**config.mk**
```make
export PLATFORM = ihp-sg13g2
export DESIGN_NAME = codec_frame_scheduler
export DESIGN_NICKNAME = d
export VERILOG_FILES = /design/src/rtl/codec_pkg.sv /design/src/rtl/sat_add16.sv /design/src/rtl/codec_frame_scheduler.sv
export SDC_FILE = /design/constraint.sdc
export NUM_CORES = 1
export LEC_CHECK = 0
export BUFFER_PORTS_ARGS = -buffer_cell sg13g2_buf_4
export CAP_MARGIN = 10
export CELL_PAD_IN_SITES_DETAIL_PLACEMENT = 1
export CELL_PAD_IN_SITES_GLOBAL_PLACEMENT = 1
export CORE_ASPECT_RATIO = 0.9
export CORE_MARGIN = 17
export CORE_UTILIZATION = 45
export CTS_CLUSTER_SIZE = 5
export DETAILED_ROUTE_END_ITERATION = 16
export GPL_TIMING_DRIVEN = 0
export PLACE_DENSITY_LB_ADDON = 0.1
export SLEW_MARGIN = 0
export SYNTH_ARGS = -nofsm -noshare
export SYNTH_HDL_FRONTEND = slang
export SYNTH_SLANG_ARGS = --single-unit
```
**constraint.sdc**
```tcl
create_clock -name clk -period 5.4 [get_ports clk]
set_input_delay 1.62 -clock clk [delete_from_list [all_inputs] [get_ports clk]]
set_output_delay 1.62 -clock clk [all_outputs]
set_load 0.005 [all_outputs]
```
**src/rtl/codec_pkg.sv**
```systemverilog
// Shared types and constants for the codec frame scheduler: sample width,
// saturation limits and the FILL/FULL state encoding.
package codec_pkg;

  localparam int SAMPLE_W = 16;
  localparam int NUM_SRC  = 2;
  localparam int NUM_CH   = 2;

  typedef logic signed [SAMPLE_W-1:0] sample_t;

  localparam sample_t SAT_MAX = 16'sh7FFF;
  localparam sample_t SAT_MIN = 16'sh8000;

  typedef enum logic {
    ST_FILL = 1'b0,
    ST_FULL = 1'b1
  } state_t;

endpackage

```
**src/rtl/sat_add16.sv**
```systemverilog
// Signed 16-bit adder that clamps to SAT_MAX / SAT_MIN instead of wrapping.
module sat_add16
  import codec_pkg::*;
(
  input  sample_t i_a,
  input  sample_t i_b,
  output sample_t o_sum
);

  logic [SAMPLE_W:0] w_wide;

  assign w_wide = {i_a[SAMPLE_W-1], i_a} + {i_b[SAMPLE_W-1], i_b};

  // Overflow shows up as the two top bits of the widened sum disagreeing.
  always_comb begin
    o_sum = w_wide[SAMPLE_W-1:0];
    if (w_wide[SAMPLE_W] != w_wide[SAMPLE_W-1]) begin
      o_sum = w_wide[SAMPLE_W] ? SAT_MIN : SAT_MAX;
    end
  end

endmodule

```
**src/rtl/codec_frame_scheduler.sv**
```systemverilog
// Collects one sample per enabled source each frame, mixes them with saturation
// and presents the result to the codec on each accept rising edge.
// Optional build macro UNDERRUN_CNT_EN enables the underrun frame counter.
module codec_frame_scheduler
  import codec_pkg::*;
(
  input  logic       clk,
  input  logic       reset,
  input  logic       pcm_accept,
  input  logic       src0_valid,
  input  logic       src1_valid,
  input  sample_t    src0_left,
  input  sample_t    src0_right,
  input  sample_t    src1_left,
  input  sample_t    src1_right,
  output logic       src0_ready,
  output logic       src1_ready,
  input  logic [1:0] mix_en,
  output sample_t    pcm_left,
  output sample_t    pcm_right,
  output logic       frame_pulse,
  output logic [7:0] underrun_cnt
);

  state_t          r_state;
  logic            r_accept_d;
  logic [1:0]      r_cap;
  sample_t         r_samp [NUM_CH][NUM_SRC];
  sample_t         r_staged [NUM_CH];
  sample_t         r_held [NUM_CH];

  sample_t         w_in [NUM_CH][NUM_SRC];
  sample_t         w_mix [NUM_CH][NUM_SRC];
  sample_t         w_sum [NUM_CH];
  logic [1:0]      w_valid;
  logic [1:0]      w_ready;
  logic [1:0]      w_take;
  logic [1:0]      w_cap_now;
  logic            w_all_cap;
  logic            w_frame_pulse;

  assign w_in[0][0] = src0_left;
  assign w_in[1][0] = src0_right;
  assign w_in[0][1] = src1_left;
  assign w_in[1][1] = src1_right;
  assign w_valid    = {src1_valid, src0_valid};

  assign w_frame_pulse = pcm_accept & ~r_accept_d & ~reset;

  genvar gi;
  generate
    for (gi = 0; gi < NUM_SRC; gi++) begin : g_src
      assign w_ready[gi]   = (r_state == ST_FILL) & mix_en[gi] & ~r_cap[gi] & ~reset;
      assign w_take[gi]    = w_valid[gi] & w_ready[gi];
      assign w_cap_now[gi] = r_cap[gi] | w_take[gi];
      // A source completing on this edge feeds the mixer straight from its inputs.
      assign w_mix[0][gi]  = !mix_en[gi] ? '0 : (r_cap[gi] ? r_samp[0][gi] : w_in[0][gi]);
      assign w_mix[1][gi]  = !mix_en[gi] ? '0 : (r_cap[gi] ? r_samp[1][gi] : w_in[1][gi]);
    end
    for (gi = 0; gi < NUM_CH; gi++) begin : g_chan
      sat_add16 u_sat (
        .i_a   (w_mix[gi][0]),
        .i_b   (w_mix[gi][1]),
        .o_sum (w_sum[gi])
      );
    end
  endgenerate

  assign w_all_cap  = &(w_cap_now | ~mix_en);
  assign src0_ready = w_ready[0];
  assign src1_ready = w_ready[1];
  assign frame_pulse = w_frame_pulse;

  always_comb begin
    pcm_left  = r_held[0];
    pcm_right = r_held[1];
    if (w_frame_pulse) begin
      pcm_left  = (r_state == ST_FULL) ? r_staged[0] : '0;
      pcm_right = (r_state == ST_FULL) ? r_staged[1] : '0;
    end
  end

  always_ff @(posedge clk) begin
    if (reset) begin
      r_state    <= ST_FILL;
      r_accept_d <= 1'b1;
      r_cap      <= '0;
      for (int c = 0; c < NUM_CH; c++) begin
        r_staged[c] <= '0;
        r_held[c]   <= '0;
        for (int s = 0; s < NUM_SRC; s++) r_samp[c][s] <= '0;
      end
    end else begin
      r_accept_d <= pcm_accept;
      for (int s = 0; s < NUM_SRC; s++) begin
        if (w_take[s]) begin
          r_cap[s]     <= 1'b1;
          r_samp[0][s] <= w_in[0][s];
          r_samp[1][s] <= w_in[1][s];
        end
      end
      case (r_state)
        ST_FILL: begin
          // Underrun: codec gets silence; partial captures survive into the next frame.
          if (w_frame_pulse) begin
            r_held[0] <= '0;
            r_held[1] <= '0;
          end else if (w_all_cap) begin
            r_staged[0] <= w_sum[0];
            r_staged[1] <= w_sum[1];
            r_state     <= ST_FULL;
          end
        end
        ST_FULL: begin
          if (w_frame_pulse) begin
            r_held[0] <= r_staged[0];
            r_held[1] <= r_staged[1];
            r_cap     <= '0;
            r_state   <= ST_FILL;
          end
        end
        default: r_state <= ST_FILL;
      endcase
    end
  end

`ifdef UNDERRUN_CNT_EN
  logic [7:0] r_underrun;

  always_ff @(posedge clk) begin
    if (reset) begin
      r_underrun <= '0;
    end else if (w_frame_pulse && (r_state == ST_FILL) && (r_underrun != 8'hFF)) begin
      r_underrun <= r_underrun + 8'd1;
    end
  end

  assign underrun_cnt = r_underrun;
`else
  assign underrun_cnt = '0;
`endif

endmodule

```
==> results summary, run 1 <==
The flow ran to the end, but the final reports show violations. The final reports fail on max-fanout violations. The half-perimeter wire length after detailed placement came out at 30700 um.

The largest total area in the synthesized netlist belongs to dfrbpq_1. The number of max-slew violations in the final report is 0. In the layout the commonest cells are nand2_1, dfrbpq_1, tiehi, buf_1, o21ai_1.

The cell at the root of the clock tree is buf_8. The actual transition at the worst max-transition pin is 310 ps. The setup TNS came out at 0 ps.

In this run the power spent charging and discharging nets is 0.600 mW. The number of search-and-repair iterations in the first detailed-routing pass is 4. In the final layout, the multi-input gates occupy 7500 um^2. The clock tree buffer depth is 3. The weighted congestion reported at the end of routability-driven placement came out at 0.511.

Using the TritonRoute via totals, the vias-per-cell ratio works out to 5.78. The later-pin clock latency in the skew report came out at 370 ps. The count of port buffers added during placement is 102. After detailed routing, the total wire length is 38100 um. The first-pass GRT wire length is 59600 um.

The power per cell area is 154 nW/um^2. The mapped netlist covers 15400 um^2. Once the floorplan was initialized, standard cells occupied 46.5% of the core. Across the placement rows, the number of tap cells is 0. The share of post-route cells with drive strength above 1 came out at 13.3%. The library cell used most frequently in the layout, excluding fill and tap cells, is nand2_1. The number of setup buffers added after CTS came out at 0.

Setup repair after global routing left no endpoint under its margin. The clock sink count came out at 132. The largest fanout on the critical path is 8.

After technology mapping, the gate count stands at 1025. The iteration-0 DRC count of the detailed router came out at 385. After global routing the overflow that remains totals 0.

At the worst endpoint, the arrival time is 3070 ps. Setup slack closes at 706 ps. Setup violations remaining at the end of the flow were counted as 0. The relative max-transition margin came out at 87.6%.

The worst hold path belongs to the class reg -> reg. The portion of the post-synthesis area used by sequential elements came out at 42.1%. In the finished design, the share of the clock period the worst path needs comes to 86.9%.

Once layout is done, the placed cells without fillers occupy 19800 um^2. The die height came out at 209 um. The clock arrives with 6.97 ps of skew. The total I/O pin count came out at 114.

In this run the horizontal extent of the chip is 229 um. The routed design could run at a clock period as short as 4690 ps. The number of vias in the routed layout is 7977. After floorplanning, the core was sized to cover 33100 um^2. The antenna cell count came out at 0. Sorting the synthesized cells by area gives the leading types as dfrbpq_1, mux2_1, a22oi_1, o21ai_1, nand2_1. The quantity of gates resized following cts is 0. The total of fill cells in the finished design is 2247.

The post-detailed-route count of antenna-violating nets came out at 0. The portion of total power attributed to the clock network came out at 40.9%. The number of core rows is 45.

The average routed wire per standard cell is 27.6 um. The element type at the critical path end is an output pin. Excluding fillers, the count of instances in the completed layout stands at 1380. The global routing usage summed across all routing layers is 10.6%.

The worst-case hold slack came out at 298 ps. The number of violations of the max-capacitance limit came out at 0. The synthesized area divided by synthesized cell count came out at 15.0 um^2. In this run, synthesis produced a sequential element count of 132. The internal portion of the total power is 2.45 mW. The final total power came out at 3.05 mW. After clock tree synthesis, the clock-pin slew on the worst setup and hold paths is 30 ps. The synthesized design devotes to its leading area cell type 42.1% of total area. The worst slack at placement is 703 ps. After detailed placement, the design holds a cell count of 1327. The sequential cell area in the final layout came out at 6470 um^2. TritonCTS built the clock tree. The final hold violation count came out at 0.

The end-of-flow core utilization is 60.0%. Timing would allow up to 213 MHz. For this run, design rule violations remaining after detail routing come to 0. After detailed placement, the total cell area comes to 18300 um^2. The pin count of the biggest net entering global routing came out at 17. The share of power burned in registers came out at 46.6%. The total number of nets in the final design is 1449. The number of warnings issued by yosys is 1. The initial antenna violation count is 0.

The required time of the critical path came out at 3780 ps. The power share of the combinational group is 12.5%. Net switching is 19.6% of the power.

The largest vdd supply drop came out at 3080 uV. The number of max-fanout violations in the final report came out at 1. The hold-fix buffer count after cts is 0. The total CTS buffers came out at 49. STA classifies the critical path startpoint as an input port.

The number of unique standard cell types used by synthesis came out at 34. In this run the number of H-tree levels came out at 5. The leakage component of the power came out at 823 nW. The setup path with the least slack is of type in -> out. The via count of the first global-routing pass came to 8806. The overall die area came out at 47900 um^2. From synthesis to final layout, the design area changed by 29.0%.
## routing by layer
metal   global-route usage, %  routed length, um
Metal4                  0.151                826
Metal3                   17.7              17400
Metal5                      0                  5
Metal2                   25.2              19900
## state kept, by name (all words and copies together) (netlist names)
name / count
r_cap: 2
r_samp: 64
r_accept_d: 1
r_state: 1
r_held: 32
r_staged: 32
## worst max-delay path, cell delays in order
cell     delay (ps)
buf_4            70
buf_1           190
buf_4           170
buf_1           210
buf_8           140
buf_1           240
nor2b_1         180
and2_1          150
buf_4           110
## final cells by class
cell class	instances	area share [%]
Clock inverter	4	0.110
Timing Repair Buffer	164	9.74
Multi-Input combinational cell	724	37.8
Buffer	86	4.79
Sequential cell	132	32.6
Clock buffer	49	7.59
Tie cell	140	5.13
Inverter	81	2.22
## power groups by stage
stage	combinational [mW]	clock [mW]	sequential (mW)
6_report	0.382	1.25	1.42
5_1_grt	0.421	1.30	1.43
4_1_cts	0.381	1.25	1.42
3_5_place_dp	0.378	0	1.43
3_3_place_gp	0.356	0	1.43
2_1_floorplan	0.256	0	1.42
## path summary, 6_finish.rpt
check,cells past startpoint,end,slack (ps),start
setup / recovery,9,src1_ready,710,mix_en[1]
hold reg to reg,2,r_samp[0][15],300,r_samp[0][15]
setup reg to reg,18,r_staged[0][22],2520,r_cap[0]
hold / removal,2,r_samp[0][15],300,r_samp[0][15]
## Yosys cell counts, drive strengths merged
library cell	n
a21o	10
a21oi	19
a221oi	10
a22oi	106
and2	27
and3	2
and4	3
buf	86
dfrbpq	132
inv	81
mux2	66
nand2	148
nand2b	73
nand3	16
nand3b	1
nand4	11
nor2	23
nor2b	9
nor3	8
nor4	3
o21ai	119
or2	16
or3	2
or4	2
tiehi	1
tielo	1
xnor2	39
xor2	11
## cells by family (layout without fill, tap and decap cells)
| family | Yosys count | after routing | share of synthesized area [%] |
|---|---|---|---|
| AO/OA/AOI/OAI | 264 | 264 | 17.4 |
| buffers and inverters | 167 | 384 | 9.05 |
| flip-flops | 132 | 132 | 42.1 |
| AND/OR/NAND/NOR | 344 | 344 | 18.8 |
| other | 2 | 140 | 0.0945 |
| multiplexers | 66 | 66 | 7.81 |
| XOR/XNOR | 50 | 50 | 4.72 |
Note: power is estimated with default switching activity, not from simulation.
==> run 2: changes to the inputs <==
- CORE_UTILIZATION: 45 -> 42
- PLACE_DENSITY: default -> 0.75
- PLACE_DENSITY_LB_ADDON: 0.1 -> default
- clock period: 5.4 -> 4.1 ns (I/O delays scaled with it)
==> results summary, run 2 (synthesis gave the netlist of run 1 again) <==
The weighted congestion reported at the end of routability-driven placement is 0.497 (was 0.511). Failing checks: max-fanout violations (unchanged). The overall die area is 50800 um^2 (was 47900 um^2). The register with the most flip-flops is r_samp (unchanged). Biggest registers after layout: r_samp x64, r_held x32, r_staged x32 (unchanged). The leakage component of the power is 982 nW (was 823 nW). The slowest library cell on the worst path is buf_1 (unchanged). The critical path class is in -> out (unchanged). The die height is 215 um (was 209 um).

The required time of the critical path came out at 2870 ps (was 3780 ps). The total CTS buffers came to 49 (unchanged). The clock slew at the register clock pins of the worst setup and hold paths is 20 ps (was 30 ps). The number of flip-flops under the largest register name came to 64 (unchanged). The actual transition at the worst max-transition pin came out at 317 ps (was 310 ps). The number of max-fanout violations in the final report came out at 1 (unchanged). The later-pin clock latency in the skew report came out at 370 ps (about the same). The number of max-slew violations in the final report came to 0 (unchanged). The end-of-flow core utilization is 55.5% (was 60.0%). The first-pass GRT wire length is 58900 um (was 59600 um). The post-detailed-route count of antenna-violating nets is 0 (unchanged). The detailed-route vias per instance is 5.72 (was 5.78). The clock tree buffer depth is 3 (unchanged). The final setup slack of the worst path is 189 ps (was 706 ps). The DRC violations left is 0 (unchanged). The cell at the root of the clock tree is buf_8 (unchanged). The number of violations of the max-capacitance limit came to 0 (unchanged). The hold-fix buffer count after cts came out at 0 (unchanged). The count of port buffers added during placement is 102 (unchanged).

The die outline width is 236 um (was 229 um). The via count of the first global-routing pass is 8678 (was 8806). The well tap count was 0 (unchanged).

The number of core rows was 47 (was 45). The final critical-path required period is 3910 ps. Run status: complete, but fails checks (unchanged). The maximum clock frequency is 256 MHz. The final hold violation count came out at 0 (unchanged). The data arrival time at the worst-slack endpoint was 2680 ps (was 3070 ps).

The number of setup buffers added after CTS is 0 (unchanged). The cell that appears most often on the critical path is buf_1. The element type at the critical path start is an input port (unchanged). Of the available clock period, the critical path in the final layout requires 95.4%. The path type of the worst min-delay path was reg -> reg (unchanged). The quantity of gates resized following cts was 0 (unchanged).

The area inside the core boundary came out at 35700 um^2 (was 33100 um^2). The growth of design area from synthesis to finish was 29.0% (unchanged). The placed cell count came out at 1327 (unchanged). The number of search-and-repair iterations in the first detailed-routing pass is 5 (was 4). The number of levels the H-tree was split into is 5 (unchanged). The largest fanout on the critical path is 8 (unchanged). Ordered cell list for the critical path: buf_4 > nor2b_1 > nand2b_1 > buf_1 > nor2_1 > buf_1 > buf_1 > buf_1 > buf_1 > a22oi_1 > inv_1 > buf_4 (was buf_4 > buf_1 > buf_4 > buf_1 > buf_8 > buf_1 > nor2b_1 > and2_1 > buf_4). The initial antenna violation count came out at 0 (unchanged). The post-route non-filler standard cell count was 1380 (unchanged). The largest vdd supply drop is 4180 uV (was 3080 uV).

The delay of the slowest critical-path stage is 190 ps (was 240 ps). The setup TNS came out at 0 ps (unchanged). The global routing usage summed across all routing layers was 10.1% (was 10.6%). The average routed wire per standard cell is 27.8 um (was 27.6 um). The total I/O pin count is 114 (unchanged). The element type at the critical path end is an output pin (unchanged). Most used cells in the layout excluding fill and tap cells: nand2_1, dfrbpq_1, tiehi, buf_1, o21ai_1 (unchanged). The most common library cell in the layout ignoring fill and taps was nand2_1 (unchanged). The half-perimeter wire length after detailed placement came to 31200 um (was 30700 um).

The total number of nets in the final design came out at 1449 (unchanged). The clock sink count came out at 132 (unchanged). RSZ-0062 raised after global routing: false (unchanged). The relative max-transition margin came to 87.4% (was 87.6%). The share of post-route cells with drive strength above 1 was 13.3% (unchanged). The antenna cell count is 0 (unchanged). The wire length reported by the detailed router came out at 38400 um (was 38100 um). The CTS tree is done (unchanged). The pin count of the biggest net entering global routing is 17 (unchanged). The iteration-0 DRC count of the detailed router is 370 (was 385).

The worst slack at placement is -100 ps (was 703 ps). The global-route congestion overflow total came to 0 (unchanged). The number of vias in the routed layout came out at 7898 (was 7977). The worst setup skew after layout is 8.04 ps (was 6.97 ps).

The starting density of the core came out at 43.0% (was 46.5%). The number of setup violations in the final report came out at 0 (unchanged). The power per cell area came out at 203 nW/um^2 (was 154 nW/um^2).
-- run 2: cell counts in the layout (fill, tap and decap cells not counted) --
Identical to the previous run, type by type.
-- run 2: path summary, 6_finish.rpt --
path	from	end	slack [ps]	cells after the start
worst max-delay path	pcm_accept	pcm_left[14]	190	12
worst min-delay path	r_samp[1][10]	r_samp[1][10]	300	2
worst max register to register	r_cap[0]	r_staged[0][28]	1250	18
worst min register to register	r_samp[1][10]	r_samp[1][10]	300	2
-- run 2: report_power, final --
group / internal [mW] / switching (mW) / total (mW)
registers: 1.84 / 0.0320 / 1.87
logic: 0.230 / 0.273 / 0.503
clock network: 1.16 / 0.497 / 1.66
-- run 2: worst max-delay path, delay by kind of cell --
family / cells / cell delay [ps]
and+or+nand+nor: 3 / 290
buffers and inverters: 8 / 1040
AOI/OAI and AO/OA: 1 / 120
-- run 2: metrics by stage --
step	instance area (um^2)	total power, mW	hold slack, ps
floorplan	16400	2.21	272
global placement	17800	2.36	287
detailed placement	18300	2.39	292
CTS	19800	4.05	300
global route	19800	4.18	317
finish	19800	4.03	298
-- run 2: layout make-up --
type                    instances  area (um^2)
plain buffers                  86          949
inverters                      81          441
clock inverters                 4         21.8
flip-flops and latches        132         6470
fillers                      2487        15900
clock buffers                  49         1500
multi-input cells             724         7500
tie cells                     140         1020
repair buffers                164         1930
-- run 2: routing by layer --
| metal | global-route usage [%] | vias up | wire length [um] |
|---|---|---|---|
| Metal5 | 0 | - | 0 |
| Metal4 | 0 | 0 | 855 |
| Metal3 | 16.6 | 96 | 17300 |
| Metal2 | 24.9 | 3640 | 20200 |
| Metal1 | - | 4162 | - |
==> run 3: changes to the inputs <==
- CORE_MARGIN: 17 -> default
- CORE_UTILIZATION: 42 -> 43
- SYNTH_HIERARCHICAL: default -> 1
==> results summary, run 3 <==
Run status: complete, but fails checks (unchanged). Failing checks: max-fanout violations (unchanged). The proportion of netlist area held by the largest area contributor was 40.6% (was 42.1%).

The clock tree buffer depth is 3 (unchanged). The number of flip-flops under the largest register name was 64 (unchanged). The first-pass GRT wire length came to 53900 um (was 58900 um). The fraction of Metal2 tracks used by global routing came out at 20.6% (was 24.9%). The number of levels the H-tree was split into was 5 (unchanged). The overall die area came out at 51800 um^2 (was 50800 um^2). The pin count of the biggest net entering global routing came out at 17 (unchanged). The total CTS buffers came out at 49 (unchanged).

The switching power as a share of total power came to 18.0% (was 19.9%). The global-route congestion overflow total is 0 (unchanged). The total number of nets in the final design came to 1381 (was 1449). The final clock period utilization by the worst path came out at 92.3% (was 95.4%). The element type at the critical path start is an input port (unchanged). The iteration-0 DRC count of the detailed router came out at 218 (was 370).

The critical path class is in -> out (unchanged). The clock slew at the register clock pins of the worst setup and hold paths came to 20 ps (about the same). The count of port buffers added during placement came to 103 (was 102). The area inside the core boundary is 36000 um^2 (was 35700 um^2). The final critical-path required period is 3780 ps (was 3910 ps). The number of search-and-repair iterations in the first detailed-routing pass is 4 (was 5). The DRC violations left was 0 (unchanged). The number of unique standard cell types used by synthesis came out at 33 (was 34). The average routed wire per standard cell is 26.2 um (was 27.8 um).

The synthesized area divided by synthesized cell count came out at 16.5 um^2 (was 15.0 um^2). The register with the most flip-flops is r_samp (unchanged). The weighted congestion reported at the end of routability-driven placement is 0.516 (was 0.497). The half-perimeter wire length after detailed placement came out at 27800 um (was 31200 um).

The worst slack at placement came out at 245 ps (was -100 ps). The path type of the worst min-delay path is reg -> reg (unchanged). The leakage component of the power came out at 993 nW (was 982 nW). The clock sink count is 132 (unchanged).

The post-route non-filler standard cell count is 1312 (was 1380). The share of post-route cells with drive strength above 1 is 14.2% (was 13.3%). The post-detailed-route count of antenna-violating nets is 0 (unchanged).

The fraction of Metal4 tracks used by global routing came out at 0% (unchanged). The gate count after technology mapping is 968 (was 1025). The hold-fix buffer count after cts is 0 (unchanged).

The relative max-transition margin is 81.3% (was 87.4%). The internal power consumption was 3.25 mW (was 3.23 mW). The number of warnings issued by yosys is 5 (was 1). The detailed-route vias per instance is 5.46 (was 5.72). The number of setup buffers added after CTS came out at 0 (unchanged). The quantity of gates resized following cts is 0 (unchanged). The power per cell area is 195 nW/um^2 (was 203 nW/um^2). The largest fanout on the critical path came out at 8 (unchanged). The number of max-slew violations in the final report came to 0 (unchanged). The portion of the post-synthesis area used by sequential elements is 40.6% (was 42.1%). The portion of total power attributed to the clock network is 41.4% (was 41.1%).

The placed cell count is 1259 (was 1327). The most common library cell in the layout ignoring fill and taps is mux2_1 (was nand2_1). The starting density of the core is 44.3% (was 43.0%). The synthesized area came out at 15900 um^2 (was 15400 um^2).

The die outline width is 238 um (was 236 um). The final hold violation count came out at 0 (unchanged). The later-pin clock latency in the skew report came out at 370 ps (about the same).

The most numerous cell in the Yosys netlist is mux2_1 (was nand2_1). The antenna cell count is 0 (unchanged). The data arrival time at the worst-slack endpoint is 2550 ps (was 2680 ps). The largest area contributor in the netlist was dfrbpq_1 (unchanged).

The well tap count is 0 (unchanged). The largest vdd supply drop was 5740 uV (was 4180 uV). The cell at the root of the clock tree was buf_8 (unchanged). The global routing usage summed across all routing layers is 8.89% (was 10.1%).

The number of vias in the routed layout came to 7161 (was 7898). The maximum clock frequency came out at 264 MHz (was 256 MHz). The number of violations of the max-capacitance limit came out at 0 (unchanged). The initial antenna violation count came to 0 (unchanged). The commonest register cell after synthesis is dfrbpq_1 (unchanged). The setup TNS is 0 ps (unchanged). The CTS tree was done (unchanged). The synthesized flop and latch total was 132 (unchanged). The final setup slack of the worst path is 315 ps (was 189 ps). The number of max-fanout violations in the final report is 1 (unchanged). The worst setup skew after layout came out at 12.2 ps (was 8.04 ps). RSZ-0062 raised after global routing: false (unchanged). The Metal2 wire length is 17400 um (was 20200 um).

The routing layer with the top usage in global route was Metal2 (unchanged). The element type at the critical path end was an output pin (unchanged). The switching component of the power is 0.715 mW (was 0.802 mW). The required time of the critical path is 2870 ps (about the same). Biggest registers after layout: r_samp x64, r_held x32, r_staged x32 (unchanged). The die height is 218 um (was 215 um). The actual transition at the worst max-transition pin is 469 ps (was 317 ps). The number of core rows is 47 (unchanged). Most used cells in the layout excluding fill and tap cells: mux2_1, dfrbpq_1, tiehi, nor2b_1, buf_4 (was nand2_1, dfrbpq_1, tiehi, buf_1, o21ai_1). Most area-consuming cells after synthesis: dfrbpq_1, mux2_1, nor2b_1, o21ai_1, and2_1 (was dfrbpq_1, mux2_1, a22oi_1, o21ai_1, nand2_1).

The power share of the combinational group came out at 12.0% (was 12.5%). The wire length on Metal4 came out at 477 um (was 855 um). The wire length reported by the detailed router is 34400 um (was 38400 um).

The Metal3 capacity usage during global routing came out at 15.5% (was 16.6%). Most instantiated cells after synthesis: mux2_1, dfrbpq_1, nor2b_1 (was nand2_1, dfrbpq_1, o21ai_1). The detailed-routed wire length on Metal3 is 16500 um (was 17300 um). The growth of design area from synthesis to finish is 27.5% (was 29.0%). The number of setup violations in the final report came out at 0 (unchanged).

The share of power burned in registers came out at 46.6% (was 46.5%). The via count of the first global-routing pass is 8197 (was 8678). The total I/O pin count came out at 114 (unchanged).
-- run 3: area by class of cell --
| cell class | count | area, um^2 |
|---|---|---|
| fillers | 2394 | 15700 |
| clock buffers | 49 | 1500 |
| clock inverters | 4 | 21.8 |
| repair buffers | 153 | 1860 |
| inverters | 49 | 267 |
| plain buffers | 68 | 719 |
| tie cells | 140 | 1020 |
| flip-flops and latches | 132 | 6470 |
| multi-input cells | 717 | 8460 |
-- run 3: critical path: stages --
cell	delay [ps]
buf_4	70
buf_8	70
buf_1	140
nor3_1	340
buf_1	200
buf_1	190
nand2_1	120
o21ai_1	70
buf_4	130
-- run 3: routing by layer --
layer	vias up	share of wire [%]
Metal3	69	48
Metal2	3193	51
Metal1	3899	-
Metal4	0	1.4
Metal5	-	0
-- run 3: cell families after synthesis --
| kind of cell | synth area share (%) |
|---|---|
| AOI/OAI and AO/OA | 10.5 |
| buffers and inverters | 6.19 |
| muxes | 18.2 |
| DFF | 40.6 |
| xor gates and xnor gates | 5.29 |
| and+or+nand+nor | 19.1 |
| other | 0.0911 |
-- run 3: final timing paths --
path | from | end | slack (ps) | depth (start not counted)
min reg2reg | r_staged[0][25] | r_held[0][25] | 300 | 2
max | reset | pcm_right[11] | 320 | 9
min | r_staged[0][25] | r_held[0][25] | 300 | 2
max reg2reg | r_cap[0] | r_staged[0][21] | 1040 | 18
-- run 3: per-stage QoR --
stage	total power [mW]	hold WS (ps)	utilization (%)	instance area, um^2
2_1_floorplan	2.20	275	-	16900
5_1_grt	4.11	316	56.4	20300
3_5_place_dp	2.34	295	52.2	18800
3_3_place_gp	2.32	289	51.2	18400
4_1_cts	3.99	286	56.4	20300
6_report	3.97	300	56.4	20300
-- run 3: power groups by stage --
stage	combinational [mW]	clock [mW]	sequential [mW]
finish	0.477	1.64	1.85
global route	0.525	1.73	1.85
CTS	0.480	1.66	1.85
detailed placement	0.476	0	1.86
global placement	0.457	0	1.86
floorplan	0.348	0	1.86
